--- config.mk ---
export PLATFORM = asap7
export DESIGN_NAME = logo_motion_scheduler
export DESIGN_NICKNAME = d
export VERILOG_FILES = /design/src/rtl/logo_motion_scheduler.sv
export SDC_FILE = /design/constraint.sdc
export NUM_CORES = 1
export LEC_CHECK = 0
export BUFFER_PORTS_ARGS = -buffer_cell BUFx2_ASAP7_75t_R
export CAP_MARGIN = 20
export CORE_MARGIN = 1
export CORE_UTILIZATION = 45
export CORNER = TC
export CTS_CLUSTER_SIZE = 30
export DETAILED_ROUTE_END_ITERATION = 10
export GPL_TIMING_DRIVEN = 1
export SYNTH_ARGS = -nofsm -noshare
export SYNTH_HDL_FRONTEND = slang
export SYNTH_SLANG_ARGS = --single-unit
--- constraint.sdc ---
# times in ps, capacitances in fF
create_clock -name clk -period 705 [get_ports clk]
set_input_delay 0 -clock clk [delete_from_list [all_inputs] [get_ports clk]]
set_output_delay 0 -clock clk [all_outputs]
set_load 10 [all_outputs]
--- src/rtl/logo_motion_scheduler.sv ---
// logo_motion_scheduler
// Per-frame motion controller for the bouncing-logo sprite. On each accepted
// frame_start the inputs are snapshotted, X and Y are computed into shadow
// registers over two cycles, and everything is committed together in a single
// cycle so the pixel path only ever sees frame-stable position and colour.
// Build option: define CORNER_HIT_EN to add the corner_hit output. A corner
// hit (both axes bouncing in the same frame) then advances the colour by 4.
module logo_motion_scheduler #(
    parameter int LOGO_SIZE      = 128,
    parameter int DISPLAY_WIDTH  = 640,
    parameter int DISPLAY_HEIGHT = 480,
    parameter int IDLE_FRAMES    = 600
) (
    input  logic       clk,
    input  logic       reset,
    input  logic       frame_start,
    input  logic       pause,
    input  logic [1:0] speed,
    input  logic       pad_up,
    input  logic       pad_down,
    input  logic       pad_left,
    input  logic       pad_right,
    input  logic       pad_start,
    output logic [9:0] logo_left,
    output logic [8:0] logo_top,
    output logic [2:0] color_index,
    output logic       manual_mode,
    output logic       bounce,
    output logic       update_done
`ifdef CORNER_HIT_EN
    ,
    output logic       corner_hit
`endif
);

    localparam logic [10:0] X_MAX = 11'(DISPLAY_WIDTH - LOGO_SIZE);
    localparam logic [10:0] Y_MAX = 11'(DISPLAY_HEIGHT - LOGO_SIZE);
    localparam int          CNT_W = $clog2(IDLE_FRAMES + 1);

    typedef enum logic [1:0] {
        ST_IDLE   = 2'd0,
        ST_CALC_X = 2'd1,
        ST_CALC_Y = 2'd2,
        ST_COMMIT = 2'd3
    } state_t;

    // One axis step. Returns {new_pos[9:0], new_dir, bounced}.
    // inc is the pad that moves the axis towards lim, dec the one towards 0;
    // dec wins the direction override when both are held in auto mode.
    function automatic logic [11:0] axis_next(
        input logic [10:0] pos,
        input logic        dir,
        input logic [10:0] step,
        input logic [10:0] lim,
        input logic        man,
        input logic        inc,
        input logic        dec
    );
        logic signed [10:0] p;
        logic signed [10:0] s;
        logic signed [10:0] m;
        logic signed [10:0] n;
        logic               d;
        logic               b;
        p = signed'(pos);
        s = signed'(step);
        m = signed'(lim);
        d = dir;
        b = 1'b0;
        if (man) begin
            if (inc && !dec) begin
                n = p + s;
            end else if (dec && !inc) begin
                n = p - s;
            end else begin
                n = p;
            end
            if (n > m) begin
                n = m;
            end else if (n < 11'sd0) begin
                n = 11'sd0;
            end else begin
                b = 1'b0;
            end
        end else begin
            if (dec) begin
                d = 1'b0;
            end else if (inc) begin
                d = 1'b1;
            end else begin
                d = dir;
            end
            if (d) begin
                n = p + s;
            end else begin
                n = p - s;
            end
            if (d && (n >= m)) begin
                n = m;
                d = 1'b0;
                b = 1'b1;
            end else if (!d && (n <= 11'sd0)) begin
                n = 11'sd0;
                d = 1'b1;
                b = 1'b1;
            end else begin
                b = 1'b0;
            end
        end
        return {n[9:0], d, b};
    endfunction

    state_t           state_r;
    state_t           state_next;

    logic             snap_pause_r;
    logic [1:0]       snap_speed_r;
    logic             snap_up_r;
    logic             snap_down_r;
    logic             snap_left_r;
    logic             snap_right_r;
    logic             snap_start_r;
    logic             start_prev_r;

    logic             dir_x_r;
    logic             dir_y_r;
    logic [9:0]       x_sh_r;
    logic [8:0]       y_sh_r;
    logic             dir_x_sh_r;
    logic             dir_y_sh_r;
    logic             bx_r;
    logic             by_r;
    logic [CNT_W-1:0] idle_cnt_r;

    logic [10:0]      step_s;
    logic [11:0]      x_res_s;
    logic [11:0]      y_res_s;
    logic [8:0]       y_top_s;
    logic             any_pad_s;

    assign step_s    = {9'd0, snap_speed_r} + 11'd1;
    assign any_pad_s = snap_up_r | snap_down_r | snap_left_r | snap_right_r;

    // Candidate next position/direction for each axis from the snapshot
    always_comb begin
        x_res_s = axis_next({1'b0, logo_left}, dir_x_r, step_s, X_MAX,
                            manual_mode, snap_right_r, snap_left_r);
        y_res_s = axis_next({2'b00, logo_top}, dir_y_r, step_s, Y_MAX,
                            manual_mode, snap_down_r, snap_up_r);
        y_top_s = 9'(y_res_s[11:2]);
    end

    // Sequencer state register
    always_ff @(posedge clk or posedge reset) begin
        if (reset) begin
            state_r <= ST_IDLE;
        end else begin
            state_r <= state_next;
        end
    end

    // Sequencer next state: frame_start is only honoured while idle
    always_comb begin
        state_next = state_r;
        case (state_r)
            ST_IDLE: begin
                if (frame_start) begin
                    state_next = ST_CALC_X;
                end else begin
                    state_next = ST_IDLE;
                end
            end
            ST_CALC_X: state_next = ST_CALC_Y;
            ST_CALC_Y: state_next = ST_COMMIT;
            ST_COMMIT: state_next = ST_IDLE;
            default:   state_next = ST_IDLE;
        endcase
    end

    // Snapshot inputs, build shadow results, then commit them in one cycle
    always_ff @(posedge clk or posedge reset) begin
        if (reset) begin
            snap_pause_r <= 1'b0;
            snap_speed_r <= 2'd0;
            snap_up_r    <= 1'b0;
            snap_down_r  <= 1'b0;
            snap_left_r  <= 1'b0;
            snap_right_r <= 1'b0;
            snap_start_r <= 1'b0;
            start_prev_r <= 1'b0;
            dir_x_r      <= 1'b1;
            dir_y_r      <= 1'b0;
            x_sh_r       <= 10'd0;
            y_sh_r       <= 9'd0;
            dir_x_sh_r   <= 1'b0;
            dir_y_sh_r   <= 1'b0;
            bx_r         <= 1'b0;
            by_r         <= 1'b0;
            idle_cnt_r   <= {CNT_W{1'b0}};
            logo_left    <= 10'd200;
            logo_top     <= 9'd200;
            color_index  <= 3'd0;
            manual_mode  <= 1'b0;
            bounce       <= 1'b0;
            update_done  <= 1'b0;
`ifdef CORNER_HIT_EN
            corner_hit   <= 1'b0;
`endif
        end else begin
            bounce      <= 1'b0;
            update_done <= 1'b0;
`ifdef CORNER_HIT_EN
            corner_hit  <= 1'b0;
`endif
            case (state_r)
                ST_IDLE: begin
                    if (frame_start) begin
                        snap_pause_r <= pause;
                        snap_speed_r <= speed;
                        snap_up_r    <= pad_up;
                        snap_down_r  <= pad_down;
                        snap_left_r  <= pad_left;
                        snap_right_r <= pad_right;
                        snap_start_r <= pad_start;
                    end
                end
                ST_CALC_X: begin
                    if (snap_pause_r) begin
                        x_sh_r     <= logo_left;
                        dir_x_sh_r <= dir_x_r;
                        bx_r       <= 1'b0;
                    end else begin
                        x_sh_r     <= x_res_s[11:2];
                        dir_x_sh_r <= x_res_s[1];
                        bx_r       <= x_res_s[0];
                    end
                end
                ST_CALC_Y: begin
                    if (snap_pause_r) begin
                        y_sh_r     <= logo_top;
                        dir_y_sh_r <= dir_y_r;
                        by_r       <= 1'b0;
                    end else begin
                        y_sh_r     <= y_top_s;
                        dir_y_sh_r <= y_res_s[1];
                        by_r       <= y_res_s[0];
                    end
                end
                ST_COMMIT: begin
                    logo_left   <= x_sh_r;
                    logo_top    <= y_sh_r;
                    dir_x_r     <= dir_x_sh_r;
                    dir_y_r     <= dir_y_sh_r;
                    bounce      <= bx_r | by_r;
                    update_done <= 1'b1;
`ifdef CORNER_HIT_EN
                    corner_hit  <= bx_r & by_r;
                    if (bx_r && by_r) begin
                        color_index <= color_index + 3'd4;
                    end else if (bx_r || by_r) begin
                        color_index <= color_index + 3'd1;
                    end
`else
                    if (bx_r || by_r) begin
                        color_index <= color_index + 3'd1;
                    end
`endif
                    // A start edge toggles the mode and overrides the timeout.
                    start_prev_r <= snap_start_r;
                    if (snap_start_r && !start_prev_r) begin
                        manual_mode <= ~manual_mode;
                        idle_cnt_r  <= {CNT_W{1'b0}};
                    end else if (manual_mode && !snap_pause_r) begin
                        if (any_pad_s) begin
                            idle_cnt_r <= {CNT_W{1'b0}};
                        end else if (idle_cnt_r == CNT_W'(IDLE_FRAMES - 1)) begin
                            manual_mode <= 1'b0;
                            idle_cnt_r  <= {CNT_W{1'b0}};
                        end else begin
                            idle_cnt_r <= idle_cnt_r + CNT_W'(1);
                        end
                    end
                end
                default: begin
                    bounce <= 1'b0;
                end
            endcase
        end
    end

endmodule

---- Word-level counts from Yosys, hierarchy flattened ----
Cells that the tools add are included.
word-level totals
  word-level logic and storage cells ...... 131
  register bits after elaboration ......... 71
  output and inout bits ................... 25
cells by class
  bitwise operators ....................... 5
  reductions and logical operators ........ 26
  mux-type cells .......................... 56
  equal/unequal tests ..................... 5
  magnitude comparators ................... 8
  $add $sub $neg .......................... 7
operators by type and width
  kind                   number
  $mux 11                10
  $mux 10                10
  $mux 9                 6
  $mux 1                 29
  $le 11x1->1 const B    2
  $lt 11x1->1 const B    2
  $add 10x3->11          1
  $ge 11x10->1 const B   1
  $ge 11x11->1 const B   1
  $gt 11x10->1 const B   1
  $gt 11x11->1 const B   1
  $sub 10x3->11          1
  $add 10x1->10 const B  1
  $add 9x3->10           1
  $eq 10x10->1 const B   1
  $logic_and 1x1->1      10
  $sub 9x3->10           1
  $logic_not 1->1        8
  $pmux 2 s4             1
  $reduce_and 2->1       3
  $eq 2x2->1 const B     2
  $or 1x1->1             4
  $reduce_and 4->1       1
  $reduce_bool 2->1      2
  7 further kinds        7

---- Longest topological paths before layout ----
Gate-level depths: netlist (run 1).
  depth after elaboration ................. 11
  mapped depth ............................ 14
  gate-level depth less buffers ........... 12

---- Least setup slack after synthesis (run 1) ----
OpenSTA, ideal clock, no wires.
  kind .................................... register to register
  start point ............................. register snap_speed_r[0]
  end point ............................... register x_sh_r[2]
  setup slack ............................. 185.0 ps
  cell stages (with the launch flop) ...... 14
  clock period less this slack ............ 520.0 ps
  arrival time ............................ 511.5 ps
  cell sequence ........................... DFFASRHQNx1 BUFx6f BUFx6f XOR2x2 FAx1 OAI22x1 AND5x1 AO31x2 XNOR2x2 OR5x1 OA31x2 OA21x2 AO221x1 OA211x2
between the ends
  word-level cells in the longest chain between the ends .. 10
RTL lines
  element                                                  RTL line  text
  start, declared                                          117       logic [1:0] snap_speed_r;
  start signal, assigned                                   219       snap_speed_r <= speed;
  $add 2x1->3 (*)                                          141       assign step_s = {9'd0, snap_speed_r} + 11'd1;
  $sub 10x3->11 / $add 10x3->11 (equally long branches)    -
  $mux 11, on equally long branches                        73, 93
  $mux 11, on equally long branches                        71, 70
  $mux 11 / $le 11x1->1 (equally long branches)            70, 102
  $lt 11x1->1 / $logic_and 1x1->1 (equally long branches)  80, 102
  $mux 10, on equally long branches                        80, 102
  $mux 10, on equally long branches                        78, 98
  $mux 10 (*)                                              70        if (man) begin
  $mux 10 (*)                                              228       if (snap_pause_r) begin
  end signal, assigned                                     229       x_sh_r <= logo_left;
  end signal, assigned                                     233       x_sh_r <= x_res_s[11:2];
  end, declared                                            127       logic [9:0] x_sh_r;
Mark *: on every way between the ends. The rest lies on a longest branch, timed or not. The select of a mux whose other input is x is not followed.
A chain may end at the register's enable or synchronous reset.

---- Final worst setup path (run 1) ----
  start point ............................. register snap_speed_r[1]
  end point ............................... register x_sh_r[7]
Same word-level chain as after synthesis.

==> flow_metrics.env, run 1 <==
export IMPL_cts_tree="done"
export IMPL_p_per_area_nw_per_um2=11800
export IMPL_ctsHtreeMaxLevel=3
export IMPL_layout_common_cells="71 x DFFASRHQNx1, 71 x TIEHIx1, 67 x BUFx2, 56 x INVx1, 56 x NAND2x1"
export IMPL_wl_mm=1.90
export IMPL_power_leakage_nw=66.2
export IMPL_ir_drop_uv=2400
export IMPL_vias=6483
export IMPL_cp_required_ps=763
export IMPL_fin_nets=775
export IMPL_drive_gt1_share_pct=37.0
export IMPL_worstSetupPathType="flop to flop"
export IMPL_path_clk_slew_ps=25
export IMPL_utilization_pct=50.9
export IMPL_fillers=1040
export IMPL_rows=50
export IMPL_maxSlewViolCount=0
export IMPL_clock_skew_final_ps=4.80
export IMPL_avgSynthCellArea_um2=0.131
export IMPL_yosys_cell_types_count=44
export IMPL_synth_largest_area_cell="DFFASRHQNx1"
export IMPL_insertion_delay_ps=65
export IMPL_wl_m3_um=925
export IMPL_rr_endpoint="x_sh_r[7]$_DFFE_PP0P_"
export IMPL_min_period_ps=556
export IMPL_fp_coreArea_um2=184
export IMPL_synth_top_area_share_pct=31.9
export IMPL_post_cts_setup_buffers=0
export IMPL_ys_flop_type="DFFASRHQNx1"
export IMPL_hold_viol_final=0
export IMPL_drtPass1Iterations=4
export IMPL_period_share_pct=78.9
export IMPL_ff2ff_setup_slack_ps=149
export IMPL_regArea_um2=26.9
export IMPL_fmax_mhz=1800
export IMPL_grt_pass1_wl_mm=2.98
export IMPL_startpoint_type="flop"
export IMPL_grt_overflow_total=0
export IMPL_grt_pass1_vias=5749
export IMPL_drtIter0Drc=216
export IMPL_wl_per_cell_um=2.20
export IMPL_end_kind="flop"
export IMPL_intPower_w=0.000572
export IMPL_worstPathMaxFanout=13
export IMPL_drc_errors=0
export IMPL_hp_class="input pin to flop"
export IMPL_switching_share_pct=48.5
export IMPL_antennaDiodeCount=0
export IMPL_r2r_cells=11
export IMPL_antenna_left=0
export IMPL_ys_seq_elements=71
export IMPL_dieArea_um2=246
export IMPL_area_delta_synth_final_pct=11.2
export IMPL_p_clk_share_pct=7.9
export IMPL_m2_length_um=789
export IMPL_grt_use_total_pct=9.43
export IMPL_synth_area_um2=84.3
export IMPL_worstHoldEndpoint="snap_speed_r[1]$_DFFE_PP0P_"
export IMPL_clockBufferDepth=2
export IMPL_io_buffers=35
export IMPL_synth_area_leaders="DFFASRHQNx1 32%, XNOR2x2 6.8%, OA21x2 6.4%"
export IMPL_ios=36
export IMPL_yosysWarnings=1
export IMPL_setup_tns_ps=0
export IMPL_synthCells=646
export IMPL_cts_root_buf="BUFx4"
export IMPL_avgViaCountPerCell=7.49
export IMPL_critPathArrivalTime_ps=615
export IMPL_hp_start="speed[1]"
export IMPL_ys_seq_area_share_pct=31.9
export IMPL_clkSinkCount=71
export IMPL_outcome="complete, no violations"
export IMPL_fp_dieH_um=15.7
export IMPL_cts_buffers=9
export IMPL_grt_max_degree=51
export IMPL_slew_headroom_pct=25.1
export IMPL_seqPwrFrac_pct=24.4
export IMPL_async_flop_share_pct=100
export IMPL_m4_length_um=156
export IMPL_hold_path_cell_count=5
export IMPL_die_x_um=15.7
export IMPL_hpwl_mm=1.35
export IMPL_setup_violations=0
export IMPL_initial_core_util_pct=45.7
export IMPL_power_switching_w=0.000539
export IMPL_r2r_start="snap_speed_r[1]$_DFFE_PP0P_"
export IMPL_worstMarginPinSlew_ps=240
export IMPL_pwr_share_comb_pct=67.7
export IMPL_multi_input_area_um2=50.9
export IMPL_cap_viol_max_count=0
export IMPL_place_gp_congestion=0.582
export IMPL_rsz0062_at_grt="false"
## kinds of logic (layout without fill, tap and decap cells)
logic type	Yosys count	in the layout	synth area share, %
AND/OR/NAND/NOR	234	234	25.2
XOR/XNOR	38	38	7.23
adder cells (fa/ha/maj)	5	5	1.12
buffers and inverters	102	151	7.66
flip-flops	71	71	31.9
AO/OA/AOI/OAI	195	195	26.8
other	1	71	0.0519
## cell type report
class	count	area share (%)
Multi-Input combinational cell	472	54.3
Sequential cell	71	28.7
Timing Repair Buffer	70	5.49
Tie cell	71	3.31
Inverter	65	3.17
Tap cell	100	3.11
Clock buffer	12	1.60
Clock inverter	4	0.326
## through the flow
stage	hold WS (ps)	instances	setup slack (ps)	instance area, µm²	power, W
after floorplan	10.6	716	185	87.4	0.000943
after global placement	24.9	817	164	89.7	0.00100
after detailed placement	25.5	817	159	89.7	0.00101
after CTS	1.68	865	153	93.8	0.00111
after global routing	0.916	865	138	93.8	0.00115
final	4.71	865	149	93.8	0.00111
## layer usage
| metal | global-route usage [%] | part of all wire [%] | vias to the layer above |
|---|---|---|---|
| M1 | - | - | 2405 |
| M2 | 23.4 | 41 | 3694 |
| M3 | 18.4 | 49 | 354 |
| M4 | 1.96 | 8.2 | 30 |
| M5 | 2.10 | 1.6 | 0 |
| M6 | 0 | 0 | 0 |
| M7 | 0 | 0 | - |
## worst max-delay path, stage by stage, from the launching register on
cell and delay, ps:
DFFASRHQNx1 112, XOR2x2 68, FAx1 44, OAI22x1 28, AND5x1 46, AO31x2 28
XNOR2x2 36, OR5x1 49, OA31x2 31, OA21x2 35, AO221x1 32, OA211x2 37
## sequential cells by signal, indices dropped and copies added (netlist names), 2 cells and up
signal	cells
y_sh_r	9
color_index	3
logo_left	10
idle_cnt_r	10
logo_top	9
x_sh_r	10
snap_speed_r	2
state_r	2
## cell usage after synthesis, types with 21 or more instances
library cell / n
XNOR2x2: 36
OA21x2: 53
OA211x2: 21
OR3x1: 29
AND3x1: 29
NAND2x1: 56
AND2x2: 48
INVx1: 58
AO21x1: 47
NOR2x1: 26
BUFx2: 23
DFFASRHQNx1: 71
## what timing repair did
| item | in CTS | in global routing |
|---|---|---|
| hold buffers | 32 | 0 |
| gates resized for setup | 0 | 0 |
| hold endpoints to repair | 30 | 0 |
## power by group through the flow
stage | Combinational [W] | Sequential, W | Clock, W
detailed placement | 0.000736 | 0.000273 | 0
CTS | 0.000749 | 0.000270 | 0.0000894
finish | 0.000752 | 0.000271 | 0.0000876
global route | 0.000782 | 0.000276 | 0.0000931
floorplan | 0.000716 | 0.000228 | 0
global placement | 0.000731 | 0.000272 | 0
## worst max-delay path by stage
stage | from | endpoint | slack (ps) | cells past startpoint
2_1_floorplan | snap_speed_r[0]$_DFFE_PP0P_ | x_sh_r[2]$_DFFE_PP0P_ | 185 | 13
3_3_place_gp | snap_speed_r[1]$_DFFE_PP0P_ | x_sh_r[2]$_DFFE_PP0P_ | 164 | 11
3_5_place_dp | snap_speed_r[1]$_DFFE_PP0P_ | x_sh_r[2]$_DFFE_PP0P_ | 159 | 11
4_1_cts | snap_speed_r[1]$_DFFE_PP0P_ | x_sh_r[2]$_DFFE_PP0P_ | 153 | 11
5_1_grt | snap_speed_r[1]$_DFFE_PP0P_ | x_sh_r[2]$_DFFE_PP0P_ | 138 | 11
6_report | snap_speed_r[1]$_DFFE_PP0P_ | x_sh_r[7]$_DFFE_PP0P_ | 149 | 11
Power figures use the tool's default switching activity.
==> run 2: changes to the inputs <==
PLACE_DENSITY = 0.66   (was default)
clock period = 480 ps   (was 705 ps; I/O delays follow)
==> run 2 against run 1 <==
  * The flow now finishes with violations (negative hold slack)
  * Design area rose by 1.8%
  * Highest routed layer unchanged
  * Critical endpoint is now x_sh_r[3]$_DFFE_PP0P_
  * Sequential cell count did not move
  * Largest cell class unchanged
  * Count of clock-buffer cells in the layout fell by 1
==> flow_metrics.env, run 2 (synthesized netlist as in run 1, its figures left out) <==
export IMPL_startpoint_type="flop"
export IMPL_initial_core_util_pct=45.7
export IMPL_dieArea_um2=246
export IMPL_violations="negative hold slack"
export IMPL_antennaDiodeCount=0
export IMPL_grt_overflow_total=0
export IMPL_vias=6590
export IMPL_insertion_delay_ps=67
export IMPL_power_leakage_nw=68.5
export IMPL_critPathArrivalTime_ps=531
export IMPL_fmax_mhz=2120
export IMPL_fp_coreArea_um2=184
export IMPL_wl_per_cell_um=2.14
export IMPL_fillers=990
export IMPL_cts_tree="done"
export IMPL_path_clk_slew_ps=25
export IMPL_min_period_ps=471
export IMPL_postLayoutCellArea_um2=95.5
export IMPL_period_share_pct=98.1
export IMPL_die_x_um=15.7
export IMPL_cp_required_ps=540
export IMPL_worstMarginPinSlew_ps=195
export IMPL_layout_common_cells="71 x DFFASRHQNx1, 71 x TIEHIx1, 64 x BUFx2, 56 x INVx1, 56 x NAND2x1"
export IMPL_drtIter0Drc=182
export IMPL_largestRegisters="idle_cnt_r (10), logo_left (10), x_sh_r (10)"
export IMPL_slew_headroom_pct=39.1
export IMPL_multi_input_area_um2=50.9
export IMPL_antenna_left=0
export IMPL_ctsHtreeMaxLevel=3
export IMPL_clkSinkCount=71
export IMPL_ios=36
export IMPL_regArea_um2=26.9
export IMPL_outcome="finished, violations left"
export IMPL_wl_mm=1.89
export IMPL_post_place_ws_ps=12.2
export IMPL_place_gp_congestion=0.601
export IMPL_cts_root_buf="BUFx4"
export IMPL_clockBufferDepth=2
export IMPL_worstPathMaxFanout=10
export IMPL_grt_use_total_pct=9.44
export IMPL_fp_dieH_um=15.7
export IMPL_dpl_instance_area_um2=91.6
export IMPL_ir_drop_uv=3940
export IMPL_maxSlewViolCount=0
export IMPL_clock_skew_final_ps=5.05
export IMPL_cpPeakStageDelay_ps=67
export IMPL_worstSetupPathType="flop to flop"
export IMPL_rsz0062_at_grt="false"
export IMPL_area_delta_synth_final_pct=13.2
export IMPL_avgViaCountPerCell=7.46
export IMPL_rows=50
export IMPL_hp_class="input pin to async pin"
export IMPL_cts_buffers=9
export IMPL_io_buffers=35
export IMPL_setup_violations=0
export IMPL_grt_max_degree=43
export IMPL_drc_errors=0
export IMPL_hpwl_mm=1.39
export IMPL_p_per_area_nw_per_um2=17500
export IMPL_grt_pass1_wl_mm=2.99
export IMPL_hold_viol_final=1
export IMPL_cap_viol_max_count=0
export IMPL_drive_gt1_share_pct=38.4
export IMPL_path_cells="BUFx6f, AND2x2, FAx1, OAI22x1, AND5x1, AO31x2, XNOR2x2, OR5x1, OA31x2, OA21x2, AO221x1, OA211x2"
export IMPL_fin_hold_ws_ps=-1.12
export IMPL_fin_nets=794
export IMPL_drtPass1Iterations=5
export IMPL_grt_pass1_vias=5862
export IMPL_critPathSlowestCell="DFFASRHQNx1"
export IMPL_setup_ws_ps=8.94
export IMPL_end_kind="flop"
export IMPL_setup_tns_ps=0
-- run 2: worst paths after layout --
check / startpoint / end / slack, ps / cells past startpoint
hold reg to reg: by_r$_DFFE_PP0P_ / by_r$_DFFE_PP0P_ / 57 / 1
setup reg to reg: snap_speed_r[0]$_DFFE_PP0P_ / x_sh_r[3]$_DFFE_PP0P_ / 9 / 12
max in group asynchronous: reset / state_r[1]$_DFF_PP0_ / 371 / 5
hold / removal: reset / color_index[2]$_DFFE_PP0P_ / -1 / 4
setup / recovery: snap_speed_r[0]$_DFFE_PP0P_ / x_sh_r[3]$_DFFE_PP0P_ / 9 / 12
min in group clk: speed[1] / snap_speed_r[1]$_DFFE_PP0P_ / 3 / 5
-- run 2: layout make-up --
| class | count | area share (%) |
|---|---|---|
| multi-input cells | 472 | 53.4 |
| clock inverters | 4 | 0.367 |
| tie cells | 71 | 3.25 |
| well taps | 100 | 3.05 |
| clock buffers | 11 | 1.36 |
| flip-flops and latches | 71 | 28.2 |
| repair buffers | 89 | 7.30 |
| inverters | 65 | 3.12 |
-- run 2: power breakdown --
group          internal (W)  total (W)  switching (W)
clock network     0.0000534   0.000122      0.0000685
registers          0.000274   0.000366      0.0000920
logic              0.000539    0.00118       0.000640
total              0.000866    0.00167       0.000801
-- run 2: routing by layer --
metal,vias to the layer above,GRT usage [%],wire length [µm]
M7,-,0,0
M6,0,0,0
M5,0,2.07,38
M4,51,2.93,204
M3,440,18.6,918
M2,3659,22.3,730
M1,2440,-,-
-- run 2: critical path: cells and delay by family (launching register included) --
family / cells / cell delay (ps)
adder cells (fa/ha/maj): 1 / 31
XOR/XNOR: 1 / 36
buffers and inverters: 1 / 27
AND/OR/NAND/NOR: 3 / 117
flip-flops: 1 / 67
AO/OA/AOI/OAI: 6 / 184
-- run 2: what timing repair did --
item	CTS	global route
endpoints found under the hold margin	39	0
resized for setup	0	0
setup endpoints to repair	0	6
hold buffers	29	0
setup buffers	0	1
-- run 2: stage by stage --
stage / power (W) / utilization, % / instances
finish: 0.00167 / 51.8 / 883
global route: 0.00172 / 51.8 / 883
CTS: 0.00166 / 51.7 / 882
detailed placement: 0.00152 / 49.7 / 838
global placement: 0.00151 / 49.7 / 838
floorplan: 0.00139 / - / 716
==> run 3: changes to the inputs <==
CORE_UTILIZATION = 48   (was 45)
PLACE_DENSITY = 0.7   (was 0.66)
==> run 3 against run 2 <==
  * The flow now finishes without violations
  * Wire length is 1.9% lower
  * Die area fell by 5.5%
  * Fmax down 1.0%
  * Core utilization rose by 4.1 points
  * Clock skew fell by 0.40 ps
  * First-iteration DRC count up 4.9%
  * Total power increased by 0.12%
  * Critical path depth is 1 lower
  * Design area is essentially flat
  * Non-clock buffer count grew 2
  * Sequential share of layout area barely moved
  * Count of clock-buffer cells in the layout grew 1
  * Highest routed layer unchanged
==> flow_metrics.env, run 3 (synthesized netlist as in run 1, its figures left out) <==
export IMPL_fin_hold_ws_ps=5.85
export IMPL_grt_pass1_vias=5842
export IMPL_ios=36
export IMPL_place_gp_congestion=0.596
export IMPL_setup_violations=0
export IMPL_worstHoldEndpoint="snap_speed_r[1]$_DFFE_PP0P_"
export IMPL_fin_nets=796
export IMPL_rsz0062_at_grt="true"
export IMPL_worstMarginPinSlew_ps=192
export IMPL_clockBufferDepth=2
export IMPL_p_per_area_nw_per_um2=17500
export IMPL_cts_root_buf="BUFx4"
export IMPL_cts_resized_gates=0
export IMPL_largestRegisters="idle_cnt_r (10), logo_left (10), x_sh_r (10)"
export IMPL_period_share_pct=99.1
export IMPL_setup_tns_ps=0
export IMPL_clkSinkCount=71
export IMPL_fp_coreArea_um2=171
export IMPL_end_kind="flop"
export IMPL_drive_gt1_share_pct=38.7
export IMPL_drc_errors=0
export IMPL_critPathSlowestCell="DFFASRHQNx1"
export IMPL_critPathArrivalTime_ps=533
export IMPL_drtIter0Drc=191
export IMPL_cp_top_family="compound AO/OA/AOI/OAI gates"
export IMPL_r2r_cells=11
export IMPL_power_leakage_nw=68.5
export IMPL_worstSetupPathType="flop to flop"
export IMPL_io_buffers=35
export IMPL_insertion_delay_ps=65
export IMPL_hold_viol_final=0
export IMPL_outcome="complete, no violations"
export IMPL_ff2ff_setup_slack_ps=4
export IMPL_regArea_um2=26.9
export IMPL_ir_drop_uv=4080
export IMPL_min_period_ps=476
export IMPL_fillers=890
export IMPL_ctsHtreeMaxLevel=3
export IMPL_grt_max_degree=43
export IMPL_area_delta_synth_final_pct=13.1
export IMPL_drtPass1Iterations=4
export IMPL_cp_required_ps=537
export IMPL_layout_common_cells="71 x DFFASRHQNx1, 71 x TIEHIx1, 67 x BUFx2, 56 x INVx1, 56 x NAND2x1"
export IMPL_startpoint_type="flop"
export IMPL_cpPeakStageDelay_ps=74
export IMPL_slew_headroom_pct=40.0
export IMPL_cts_tree="done"
export IMPL_initial_core_util_pct=49.4
export IMPL_cts_buffers=9
export IMPL_dieArea_um2=233
export IMPL_worstPathMaxFanout=6
export IMPL_setup_ws_ps=4.14
export IMPL_multi_input_area_um2=50.9
export IMPL_antenna_left=0
export IMPL_crit_buf_inv=0
export IMPL_path_clk_slew_ps=24
export IMPL_grt_overflow_total=0
export IMPL_wl_mm=1.86
export IMPL_p_total_w=0.00167
export IMPL_antennaDiodeCount=0
export IMPL_vias=6606
export IMPL_hp_class="input pin to flop"
export IMPL_maxSlewViolCount=0
export IMPL_rows=48
export IMPL_avgViaCountPerCell=7.49
export IMPL_grt_pass1_wl_mm=2.90
export IMPL_hpwl_mm=1.37
export IMPL_fmax_mhz=2100
export IMPL_hold_path_cell_count=5
export IMPL_dpl_instance_area_um2=91.3
export IMPL_cap_viol_max_count=0
export IMPL_rr_endpoint="x_sh_r[3]$_DFFE_PP0P_"
export IMPL_fp_dieH_um=15.3
export IMPL_r2r_start="snap_speed_r[0]$_DFFE_PP0P_"
export IMPL_die_x_um=15.3
export IMPL_postLayoutCellArea_um2=95.4
export IMPL_post_place_ws_ps=5.60
export IMPL_path_cells="XOR2x2, FAx1, OAI22x1, AND5x1, AO31x2, XNOR2x2, OR5x1, OA31x2, OA21x2, AO221x1, OA211x2"
export IMPL_clock_skew_final_ps=4.64
export IMPL_grt_use_total_pct=9.74
export IMPL_wl_per_cell_um=2.10
export IMPL_hp_start="speed[1]"
-- run 3: worst max path at each step --
stage,startpoint,to,cells past startpoint
global route,snap_speed_r[0]$_DFFE_PP0P_,x_sh_r[3]$_DFFE_PP0P_,11
global placement,snap_speed_r[0]$_DFFE_PP0P_,x_sh_r[6]$_DFFE_PP0P_,12
CTS,snap_speed_r[0]$_DFFE_PP0P_,x_sh_r[3]$_DFFE_PP0P_,12
detailed placement,snap_speed_r[0]$_DFFE_PP0P_,x_sh_r[6]$_DFFE_PP0P_,12
floorplan,snap_speed_r[0]$_DFFE_PP0P_,x_sh_r[3]$_DFFE_PP0P_,13
finish,snap_speed_r[0]$_DFFE_PP0P_,x_sh_r[3]$_DFFE_PP0P_,11
-- run 3: metal layers --
layer  GRT usage, %  up-vias  share of wire [%]  wire length (µm)
M1                -     2446                  -                 -
M2             23.3     3640                 38               712
M3             19.5      470                 49               912
M4             2.18       50                 10               191
M5             2.52        0                2.1                39
M6                0        0                  0                 0
M7                0        -                  0                 0
-- run 3: power breakdown --
group | switching (W) | internal (W) | total, W
logic | 0.000640 | 0.000543 | 0.00118
clock network | 0.0000658 | 0.0000503 | 0.000116
registers | 0.0000962 | 0.000274 | 0.000370
-- run 3: worst reg2reg max path: stages (launching register included) --
cell,delay [ps]
DFFASRHQNx1,74
XOR2x2,47
FAx1,34
OAI22x1,25
AND5x1,46
AO31x2,27
XNOR2x2,36
OR5x1,48
OA31x2,29
OA21x2,33
AO221x1,33
OA211x2,37
-- run 3: through the flow --
| stage | utilization [%] | instances |
|---|---|---|
| 2_1_floorplan | - | 716 |
| 3_3_place_gp | 53.4 | 832 |
| 3_5_place_dp | 53.4 | 832 |
| 4_1_cts | 55.6 | 877 |
| 5_1_grt | 55.9 | 882 |
| 6_report | 55.9 | 882 |
-- run 3: layout make-up --
class / count / share of cell area (%)
clock buffers: 12 / 1.33
clock inverters: 4 / 0.367
inverters: 65 / 3.12
multi-input cells: 472 / 53.4
flip-flops and latches: 71 / 28.2
well taps: 96 / 2.93
tie cells: 71 / 3.25
repair buffers: 91 / 7.41
-- run 3: what timing repair did --
item                       4_1_cts  5_1_grt
hold buffers                    29        0
hold endpoints to repair        40        0
setup endpoints to repair        0        9
setup buffers                    0        4
